The PDK used here is IHP SG13G2 with a modified .lib file: the timing, capacitance and power values were changed, while the .lef, .gds and wire RC files are unchanged. All results below are for the modified .lib, and differ from what the original PDK gives.

===== src/rtl/parallel_to_serial.sv =====
// parallel_to_serial: frame-aligned LSB-first serializer with a one-word holding buffer.
module parallel_to_serial #(
  parameter int   N        = 8,
  parameter logic IDLE_BIT = 1'b0
) (
  input  logic         clk,
  input  logic         reset,
  input  logic [N-1:0] data_in,
  input  logic         valid_in,
  output logic         ready_out,
  output logic         serial_out,
  output logic         frame_tick,
  output logic         idle_frame
);
  localparam int CW = $clog2(N);
  logic [CW-1:0] r_count;
  logic [N-1:0]  r_shift;
  logic [N-1:0]  r_hold;
  logic          r_hold_full;
  logic          r_idle;
  logic          w_last;
  logic          w_accept;
  assign w_last     = r_count == CW'(N - 1);
  assign w_accept   = valid_in && !r_hold_full;
  assign ready_out  = ~r_hold_full;
  assign serial_out = r_shift[0];
  assign frame_tick = r_count == '0;
  assign idle_frame = r_idle;
  always_ff @(posedge clk or negedge reset)
    if (!reset) begin
      r_count     <= '0;
      r_shift     <= {N{IDLE_BIT}};
      r_hold      <= '0;
      r_hold_full <= 1'b0;
      r_idle      <= 1'b1;
    end else begin
      r_count <= w_last ? '0 : r_count + CW'(1);
      if (w_last) begin
        // staged word wins; otherwise a word offered right now bypasses the buffer
        if (r_hold_full) begin
          r_shift     <= r_hold;
          r_hold_full <= 1'b0;
          r_idle      <= 1'b0;
        end else if (valid_in) begin
          r_shift <= data_in;
          r_idle  <= 1'b0;
        end else begin
          r_shift <= {N{IDLE_BIT}};
          r_idle  <= 1'b1;
        end
      end else begin
        r_shift <= {IDLE_BIT, r_shift[N-1:1]};
        if (w_accept) begin
          r_hold      <= data_in;
          r_hold_full <= 1'b1;
        end
      end
    end
endmodule

===== config.mk =====
export PLATFORM = ihp-sg13g2
export DESIGN_NAME = parallel_to_serial
export DESIGN_NICKNAME = d
export VERILOG_FILES = /design/src/rtl/parallel_to_serial.sv
export SDC_FILE = /design/constraint.sdc
export NUM_CORES = 1
export LEC_CHECK = 0
export BUFFER_PORTS_ARGS = -buffer_cell sg13g2_buf_2
export CAP_MARGIN = 5
export CORE_MARGIN = 22
export CORE_UTILIZATION = 40
export CTS_CLUSTER_SIZE = 7
export DETAILED_ROUTE_END_ITERATION = 8
export LIB_FILES = /design/modified/sg13g2_stdcell_typ_1p20V_25C.lib
export SYNTH_ARGS = -nofsm -noshare
export SYNTH_HDL_FRONTEND = slang
export SYNTH_SLANG_ARGS = --single-unit
export TNS_END_PERCENT = 100

===== constraint.sdc =====
create_clock -name clk -period 0.8 [get_ports clk]
set_input_delay 0.16 -clock clk [delete_from_list [all_inputs] [get_ports clk]]
set_output_delay 0.16 -clock clk [all_outputs]
set_load 0.01 [all_outputs]

===== ihp-sg13g2_excerpts/config.mk =====
# Some lines of ihp-sg13g2/config.mk
# The design's config.mk overrides what is set with ?=.
export DONT_USE_CELLS += \
sg13g2_lgcp_1 \
sg13g2_sighold \
sg13g2_slgcp_1 \
sg13g2_dfrbp_2
export MIN_ROUTING_LAYER    ?= Metal2
export MAX_ROUTING_LAYER    ?= Metal5

===== ihp-sg13g2_excerpts/tech.lef =====
# Some lines of ihp-sg13g2/lef/sg13g2_tech.lef
LAYER Metal1
  TYPE ROUTING ;
  DIRECTION HORIZONTAL ;
  PITCH 0.42 ;
  WIDTH 0.16 ;
END Metal1
LAYER Metal2
  TYPE ROUTING ;
  DIRECTION VERTICAL ;
  PITCH 0.48 ;
  WIDTH 0.20 ;
END Metal2
LAYER Metal3
  TYPE ROUTING ;
  DIRECTION HORIZONTAL ;
  PITCH 0.42 ;
  WIDTH 0.20 ;
END Metal3
LAYER Metal4
  TYPE ROUTING ;
  DIRECTION VERTICAL ;
  PITCH 0.48 ;
  WIDTH 0.20 ;
END Metal4
LAYER Metal5
  TYPE ROUTING ;
  DIRECTION HORIZONTAL ;
  PITCH 0.42 ;
  WIDTH 0.20 ;
END Metal5
# Some lines of ihp-sg13g2/lef/sg13g2_stdcell.lef
SITE CoreSite
  CLASS CORE ;
  SIZE 0.48 BY 3.78 ;
END CoreSite

===== ihp-sg13g2_excerpts/setRC.tcl =====
# Some lines of ihp-sg13g2/setRC.tcl
# Resistance in kohm and capacitance in pF, per um of wire. Final timing uses extracted values instead.
set_layer_rc -layer Metal2 -resistance 2.53519E-03 -capacitance 1.69121E-04
set_layer_rc -layer Metal3 -resistance 1.54329E-03 -capacitance 1.82832E-04
set_layer_rc -layer Metal4 -resistance 6.31424E-04 -capacitance 1.66454E-04
set_layer_rc -layer Metal5 -resistance 6.84051E-04 -capacitance 8.57431E-05
set_wire_rc -signal -resistance 2.07259E-03 -capacitance 1.73072E-04
set_wire_rc -clock -resistance 2.48603E-03 -capacitance 1.44812E-04

===== ihp-sg13g2_excerpts/modified/cells.lib =====
/* modified .lib: these are not the original PDK's values */
/* Excerpt of the modified library that the flow read. Cells: for some kinds of gate, the type with
   the most total area after synthesis. It also covers part of the worst setup path after synthesis.
   Delay tables are given for some arcs of that path, cut to the rows and columns near its slews and
   loads. Of an arc's conditions, only those that set its delay on the path are kept. Further tables
   are examples, with their first few index points only. Everything else is left out. */
/* /design/modified/sg13g2_stdcell_typ_1p20V_25C.lib (modified) */
library (sg13g2_stdcell_typ_1p20V_25C) {
  delay_model : table_lookup;
  capacitive_load_unit (1,pf);
  leakage_power_unit : "1pW";
  time_unit : "1ns";
  voltage_unit : "1V";
  nom_voltage : 1.2;
  power_lut_template (POWER_7x7ds1) {
    variable_1 : input_transition_time;
    variable_2 : total_output_net_capacitance;
  }
  lu_table_template (TIMING_DELAY_7x7ds1) {
    variable_1 : input_net_transition;
    variable_2 : total_output_net_capacitance;
  }
  power_lut_template (passive_POWER_7x1ds1) {
    variable_1 : input_transition_time;
  }
  cell (sg13g2_a22oi_1) {
    area : 10.8486;
    cell_leakage_power : 105.537;
    pin (Y) {
      direction : "output";
      function : "!((A1*A2)+(B1*B2))";
      max_capacitance : 0.3;
      timing () {
        related_pin : "A1";
        timing_sense : negative_unate;
        timing_type : combinational;
        cell_rise (TIMING_DELAY_7x7ds1) {
          index_1 ("0.0186, 0.0966");
          index_2 ("0.001, 0.0234");
          values ( \
            "0.0292007, 0.100197", \
            "0.0442951, 0.118182" \
          );
        }
      }
      internal_power () {
        related_pin : "B2";
        rise_power (POWER_7x7ds1) {
          index_1 ("0.0186, 0.0966, 0.174");
          index_2 ("0.001, 0.0234");
          values ( \
            "0.00253527, 0.00277467", \
            "0.00227583, 0.00255314", \
            "0.00232717, 0.00253412" \
          );
        }
      }
    }
    pin (A1) {
      direction : "input";
      capacitance : 0.0030105;
      rise_capacitance : 0.00298815;
      fall_capacitance : 0.00303285;
    }
    pin (A2) {
      direction : "input";
      capacitance : 0.00300282;
      rise_capacitance : 0.00305265;
      fall_capacitance : 0.002953;
    }
    pin (B1) {
      direction : "input";
      capacitance : 0.00294673;
      rise_capacitance : 0.0030798;
      fall_capacitance : 0.00281368;
    }
    pin (B2) {
      direction : "input";
      capacitance : 0.00292493;
      rise_capacitance : 0.00298643;
      fall_capacitance : 0.00286344;
    }
  }
  cell (sg13g2_buf_8) {
    area : 23.5872;
    cell_leakage_power : 609.567;
    pin (X) {
      direction : "output";
      function : "A";
      max_capacitance : 2.4;
      timing () {
        related_pin : "A";
        timing_sense : positive_unate;
        timing_type : combinational;
        cell_rise (TIMING_DELAY_7x7ds1) {
          index_1 ("0.0186, 0.0966, 0.174");
          index_2 ("0.001, 0.1872, 0.312");
          values ( \
            "0.0441376, 0.101682, 0.136337", \
            "0.074006, 0.132479, 0.167016", \
            "0.093438, 0.153462, 0.187925" \
          );
        }
      }
    }
    pin (A) {
      direction : "input";
      capacitance : 0.00925104;
      rise_capacitance : 0.00940556;
      fall_capacitance : 0.00909654;
    }
  }
  cell (sg13g2_dfrbpq_1) {
    area : 48.9888;
    cell_leakage_power : 418.623;
    pin (Q) {
      direction : "output";
      function : "IQ";
      max_capacitance : 0.3;
      timing () {
        related_pin : "CLK";
        timing_sense : non_unate;
        timing_type : rising_edge;
        cell_rise (TIMING_DELAY_7x7ds1) {
          index_1 ("0.0186, 0.0966");
          index_2 ("0.001, 0.0234");
          values ( \
            "0.0953503, 0.135149", \
            "0.118269, 0.158418" \
          );
        }
      }
    }
    pin (CLK) {
      direction : "input";
      capacitance : 0.00221574;
      rise_capacitance : 0.00237548;
      fall_capacitance : 0.00202938;
      internal_power () {
        rise_power (passive_POWER_7x1ds1) {
          index_1 ("0.0186, 0.0966, 0.174");
          values ( \
            "0.0121515, 0.0117266, 0.0117556" \
          );
        }
      }
    }
    pin (D) {
      direction : "input";
      capacitance : 0.0011357;
      rise_capacitance : 0.00112762;
      fall_capacitance : 0.00114378;
    }
    pin (RESET_B) {
      direction : "input";
      capacitance : 0.00406933;
      rise_capacitance : 0.00407727;
      fall_capacitance : 0.0040627;
    }
    ff (IQ,IQN) {
      clear : "RESET_B'";
      clocked_on : "CLK";
      next_state : "D";
    }
  }
  cell (sg13g2_inv_1) {
    area : 5.4432;
    cell_leakage_power : 71.8236;
    pin (Y) {
      direction : "output";
      function : "!(A)";
      max_capacitance : 0.3;
      timing () {
        related_pin : "A";
        timing_sense : negative_unate;
        timing_type : combinational;
        cell_rise (TIMING_DELAY_7x7ds1) {
          index_1 ("0.0186, 0.0966, 0.174");
          index_2 ("0.001, 0.0234, 0.039");
          values ( \
            "0.0148066, 0.0611258, 0.0922586", \
            "0.02868, 0.0917129, 0.124086", \
            "0.0356107, 0.115942, 0.152091" \
          );
        }
      }
    }
    pin (A) {
      direction : "input";
      capacitance : 0.00240866;
      rise_capacitance : 0.00245213;
      fall_capacitance : 0.0023652;
    }
  }
  cell (sg13g2_mux2_1) {
    area : 18.144;
    cell_leakage_power : 162.584;
    pin (X) {
      direction : "output";
      function : "(!S*A0)+(S*A1)";
      max_capacitance : 0.3;
      timing () {
        related_pin : "S";
        timing_sense : negative_unate;
        timing_type : combinational;
        when : "(A0 * !A1)";
        cell_rise (TIMING_DELAY_7x7ds1) {
          index_1 ("0.0186, 0.0966");
          index_2 ("0.001, 0.0234");
          values ( \
            "0.0878271, 0.140451", \
            "0.113136, 0.165839" \
          );
        }
      }
      internal_power () {
        related_pin : "S";
        rise_power (POWER_7x7ds1) {
          index_1 ("0.0186, 0.0966");
          index_2 ("0.001, 0.0234");
          values ( \
            "0.0129798, 0.013524", \
            "0.0128492, 0.0133658" \
          );
        }
      }
    }
    pin (A0) {
      direction : "input";
      capacitance : 0.00219663;
      rise_capacitance : 0.00223018;
      fall_capacitance : 0.00216308;
    }
    pin (A1) {
      direction : "input";
      capacitance : 0.00227884;
      rise_capacitance : 0.00231225;
      fall_capacitance : 0.00224543;
    }
    pin (S) {
      direction : "input";
      capacitance : 0.00398974;
      rise_capacitance : 0.00402631;
      fall_capacitance : 0.00395318;
    }
  }
  cell (sg13g2_nand2_1) {
    area : 7.2576;
    cell_leakage_power : 90.1826;
    pin (Y) {
      direction : "output";
      function : "!(A*B)";
      max_capacitance : 0.3;
    }
    pin (A) {
      direction : "input";
      capacitance : 0.00331882;
      rise_capacitance : 0.00336679;
      fall_capacitance : 0.00327085;
    }
    pin (B) {
      direction : "input";
      capacitance : 0.00342484;
      rise_capacitance : 0.00356043;
      fall_capacitance : 0.00328923;
    }
  }
  cell (sg13g2_nand2_2) {
    area : 10.8864;
    pin (Y) {
      direction : "output";
      function : "!(A*B)";
      max_capacitance : 0.6;
      timing () {
        related_pin : "B";
        timing_sense : negative_unate;
        timing_type : combinational;
        cell_fall (TIMING_DELAY_7x7ds1) {
          index_1 ("0.0186, 0.0966");
          index_2 ("0.001, 0.0468");
          values ( \
            "0.0184469, 0.0732518", \
            "0.0315455, 0.0935842" \
          );
        }
      }
    }
    pin (A) {
      direction : "input";
      capacitance : 0.00643036;
      rise_capacitance : 0.00653685;
      fall_capacitance : 0.00632388;
    }
    pin (B) {
      direction : "input";
      capacitance : 0.0065701;
      rise_capacitance : 0.00684516;
      fall_capacitance : 0.00629504;
    }
  }
  cell (sg13g2_nor2b_2) {
    area : 12.7008;
    pin (Y) {
      direction : "output";
      function : "!(A+!B_N)";
      max_capacitance : 0.6;
      timing () {
        related_pin : "B_N";
        timing_sense : positive_unate;
        timing_type : combinational;
        cell_rise (TIMING_DELAY_7x7ds1) {
          index_1 ("0.0186, 0.0966");
          index_2 ("0.001, 0.0468");
          values ( \
            "0.0730583, 0.199003", \
            "0.108423, 0.234478" \
          );
        }
      }
    }
    pin (A) {
      direction : "input";
      capacitance : 0.0044806;
      rise_capacitance : 0.0046041;
      fall_capacitance : 0.00435711;
    }
    pin (B_N) {
      direction : "input";
      capacitance : 0.00211757;
      rise_capacitance : 0.00215277;
      fall_capacitance : 0.00208238;
    }
  }
  cell (sg13g2_nor3_1) {
    area : 9.072;
    cell_leakage_power : 76.0673;
    pin (Y) {
      direction : "output";
      function : "!(A+B+C)";
      max_capacitance : 0.3;
    }
    pin (A) {
      direction : "input";
      capacitance : 0.00237867;
      rise_capacitance : 0.0023464;
      fall_capacitance : 0.00241094;
    }
    pin (B) {
      direction : "input";
      capacitance : 0.00238759;
      rise_capacitance : 0.00237999;
      fall_capacitance : 0.00239519;
    }
    pin (C) {
      direction : "input";
      capacitance : 0.00229002;
      rise_capacitance : 0.00235118;
      fall_capacitance : 0.00222886;
    }
  }
  cell (sg13g2_o21ai_1) {
    area : 9.072;
    cell_leakage_power : 138.038;
    pin (Y) {
      direction : "output";
      function : "!((A1+A2)*B1)";
      max_capacitance : 0.3;
      timing () {
        related_pin : "A1";
        timing_sense : negative_unate;
        timing_type : combinational;
        cell_rise (TIMING_DELAY_7x7ds1) {
          index_1 ("0.0186, 0.0966, 0.174");
          index_2 ("0.001, 0.0234, 0.039");
          values ( \
            "0.0588205, 0.196792, 0.291266", \
            "0.0839065, 0.225308, 0.320031", \
            "0.100218, 0.249713, 0.344783" \
          );
        }
      }
    }
    pin (A1) {
      direction : "input";
      capacitance : 0.00259609;
      rise_capacitance : 0.00266742;
      fall_capacitance : 0.00252477;
    }
    pin (A2) {
      direction : "input";
      capacitance : 0.00257226;
      rise_capacitance : 0.00271621;
      fall_capacitance : 0.00242832;
    }
    pin (B1) {
      direction : "input";
      capacitance : 0.00247142;
      rise_capacitance : 0.00254071;
      fall_capacitance : 0.00240212;
    }
  }
  cell (sg13g2_xnor2_1) {
    area : 14.5152;
    cell_leakage_power : 231.773;
    pin (Y) {
      direction : "output";
      function : "!(A^B)";
      max_capacitance : 0.3;
      timing () {
        related_pin : "A";
        timing_sense : non_unate;
        timing_type : combinational;
        cell_rise (TIMING_DELAY_7x7ds1) {
          index_1 ("0.0186, 0.0966");
          index_2 ("0.001, 0.0234");
          values ( \
            "0.0337256, 0.115577", \
            "0.0508014, 0.135521" \
          );
        }
      }
    }
    pin (A) {
      direction : "input";
      capacitance : 0.00477852;
      rise_capacitance : 0.00480673;
      fall_capacitance : 0.00475031;
    }
    pin (B) {
      direction : "input";
      capacitance : 0.00432506;
      rise_capacitance : 0.00434317;
      fall_capacitance : 0.00430696;
    }
  }
}

(results with the modified .lib)
; ---- The excerpt's cells in the synthesized netlist
[synth_cell_usage]
columns = cell_type, count, total_area_um2
row1 = dfrbpq_1, 21, 1028.8
row2 = mux2_1, 8, 145.2
row3 = a22oi_1, 8, 86.8
row4 = o21ai_1, 8, 72.6
row5 = nand2_1, 8, 58.1
row6 = buf_8, 2, 47.2
row7 = inv_1, 4, 21.8
row8 = nor3_1, 2, 18.1
row9 = xnor2_1, 1, 14.5
row10 = nor2b_2, 1, 12.7
row11 = nand2_2, 1, 10.9
row12 = other types (6), 6, 56.2
row13 = total, 70, 1572.8

; ---- Cell delays on the worst setup path before layout
; Ideal clock, no wire load.
[synth_launch]
path_type = input port to flip-flop
input_arrival_ns = 0.1600
[synth_arcs]
columns = cell_type, pins, edge_in_out, in_slew_ns, load_pF, arc_delay_ns
row1 = nor2b_2, B_N to Y, rise to rise, 0.0000, 0.0094, 0.0877
row2 = buf_8, A to X, rise to rise, 0.0532, 0.0315, 0.0669
row3 = nand2_2, B to Y, rise to fall, 0.0242, 0.0316, 0.0564
row4 = mux2_1, S to X, fall to rise, 0.0570, 0.0011, 0.1006
[synth_path_end]
arrival_ns = 0.4716
required_time_ns = 0.7297
setup_slack_ns = 0.2581

(results with the modified .lib)
==> reports/qor.txt <==
Status: completed
Required arrival time at the worst endpoint: 0.64 ns
PortBufs: 14
Placer's final routability congestion estimate: 0.483
Via/cell ratio: 5.98
Effective utilization at floorplan: 41.7%
DIE HEIGHT: 107 um
Crit start category: flip-flop
Fraction of layout instances using a drive strength above 1: 22.3%
Synth Warn #: 1
Clock latency on the worst-skew pair: 0.15 ns
Peak clock frequency supported by timing: 1500 MHz
Std-Cell Rows: 16
Detailed-routing iteration count for the pre-antenna-repair pass: 4
Number of primary I/O pins: 15
Number of tap cells added at floorplan: 0
Worst-case register-to-register setup slack: 0.22 ns
Final critical path time including I/O delays and setup: 0.669 ns
Leakage power: 115 nW
Clock tree from TritonCTS: built
RR Endpoint: r_shift[0]
Final critical-path share of the clock period: 83.6%
Setup Crit Path Kind: flip-flop to primary output
Cells after synthesis: 70
Worst endpoint data arrival time: 0.51 ns
Post-layout instance count excluding filler cells: 94
Synthesized netlist net count: 81
Sum of overflow across all layers after global routing: 0
Number of buffers created by CTS: 5
First-pass GRT wire length: 3.79 mm
Quantity of hold-fixing buffers added after cts: 0
Worst hold path endpoint: r_shift[0]
Post-synth top area cell: dfrbpq_1
Max Slew Vio Count: 0
Die boundary width: 107 um
Count of state elements after synthesis: 21
Average routed wire per standard cell: 25.1 um
Power density normalized to cell area: 1260 nW/um^2
Full die area: 11400 sq um
Setup violation total in the final timing report: 0
Worst Setup SP: r_hold_full
Hold Path Stages: 3
Antenna fix cells: 0
Sequential area share after synthesis: 65.4%
Number of filler instances in the final layout: 236
Launching point of the worst reg2reg path: r_count[0]
Final net count: 104
Global-route total usage across every layer: 3.30%
Post-CTS Resized: 0
Start point of the worst hold path: data_in[0]
Mean area per synthesized cell: 22.5 sq um
First-iteration detailed-routing DRC count: 28
Number of global-route vias before repair: 611
Clock skew after layout: 0.00748 ns
Max FO, Critical Path: 7
Cell area after technology mapping: 1570 sq um
Max-fanout violation count: 0
Root buffer cell: buf_2
Pin count of the biggest net entering global routing: 9
Antenna-violating nets left: 0
Core area: 3770 sq um
Relative max-transition margin: 93.4%
# placed instances: 86
Worst IR Drop VDD: 9600 uV
Synth area leaders: dfrbpq_1 (65%), mux2_1 (9.2%), a22oi_1 (5.5%)
Total number of clock tree sinks: 21
RSZ-0062 raised after global routing: no
R2R depth: 3
Detailed placer's ending HPWL: 1.75 mm
Max-cap violation count: 0
Distinct cells, synth: 17
Number of antenna violations at the first check in global routing: 0
Wirelength, routed: 2.36 mm
Via total after detailed routing: 562
Worst Tran Pin Value: 0.165 ns
Maximum buffer depth of the clock tree: 2
Hold crit path type: input pin to flip-flop
Drt drc: 0
Number of levels the H-tree was split into: 2
Hold violation total from the final report: 0
Sum of negative setup slack: 0 ns
Synth top area share: 65.4%
CTS clock-pin slew for the worst setup and hold paths: 0.04 ns
Number of buffers added for setup after CTS: 0
Element type at the critical path end: primary output
Layout overhead on the synthesized area: 10.7%
synthesized netlist by cell type (all sizes together):
library cell / n
a21oi: 1
xnor2: 1
xor2: 1
dfrbpq: 21
nand3: 1
inv: 4
nand2: 9
mux2: 8
nor2: 1
a22oi: 8
nor3: 2
o21ai: 8
buf: 4
nor2b: 1
per-layer routing:
| metal | track usage [%] | wire (um) |
|---|---|---|
| Metal5 | 0 | 0 |
| Metal4 | 0 | 15 |
| Metal3 | 5.15 | 978 |
| Metal2 | 8.51 | 1370 |
sequential cells by signal, summed over array words and instances (netlist names):
| name | flops |
|---|---|
| idle_frame | 1 |
| r_hold | 8 |
| r_count | 3 |
| r_shift | 8 |
| r_hold_full | 1 |
worst max-delay path, stage by stage, from the launching register on:
cell      delay [ns]
dfrbpq_1        0.15
buf_1           0.12
inv_1           0.03
buf_2           0.06
where the power goes:
part           switching, W  internal, W
sequential        0.0000282      0.00167
combinational     0.0000576    0.0000936
clock              0.000198     0.000146
total              0.000284      0.00191
how the worst max path moves through the flow:
stage                 end  slack, ns  depth (start not counted)
5_1_grt         ready_out       0.08                          3
4_1_cts         ready_out       0.12                          3
3_3_place_gp   r_shift[1]       0.16                          5
2_1_floorplan   r_hold[0]       0.26                          4
6_report        ready_out       0.13                          3
3_5_place_dp   r_shift[3]       0.15                          5
area by class of cell:
cell class              instances  area (sq um)  share of cell area, %
clock inverters                 3          16.3                  0.938
flip-flops and latches         21          1030                   59.1
clock buffers                   5          45.4                   2.60
multi-input cells              41           459                   26.4
repair buffers                 20           171                   9.79
inverters                       4          21.8                   1.25
kinds of logic after synthesis:
| group | share of synthesized area, % |
|---|---|
| buffers and inverters | 5.42 |
| muxes | 9.23 |
| and+or+nand+nor | 7.38 |
| AOI/OAI and AO/OA | 10.7 |
| DFF | 65.4 |
| xor gates and xnor gates | 1.85 |
per-stage QoR:
stage	setup WS [ns]	hold slack (ns)	total power, W	util, %	cell area [sq um]
finish	0.131	0.154	0.00219	46.2	1740
global route	0.0763	0.142	0.00226	46.2	1740
CTS	0.119	0.147	0.00221	46.2	1740
detailed placement	0.150	0.160	0.00187	44.5	1680
global placement	0.158	0.157	0.00186	44.5	1680
floorplan	0.258	0.154	0.00181	-	1570
placed cells by master (no fill, tap or decap):
cell      count
dfrbpq_1     21
buf_2        19
a22oi_1       8
nand2_1       8
o21ai_1       8
mux2_1        8
inv_1         7
buf_1         6
nor3_1        2
nand3_1       1
nor2b_2       1
xor2_1        1
xnor2_1       1
nor2_1        1
nand2_2       1
a21oi_1       1
Note: power is estimated with default switching activity, not from simulation.
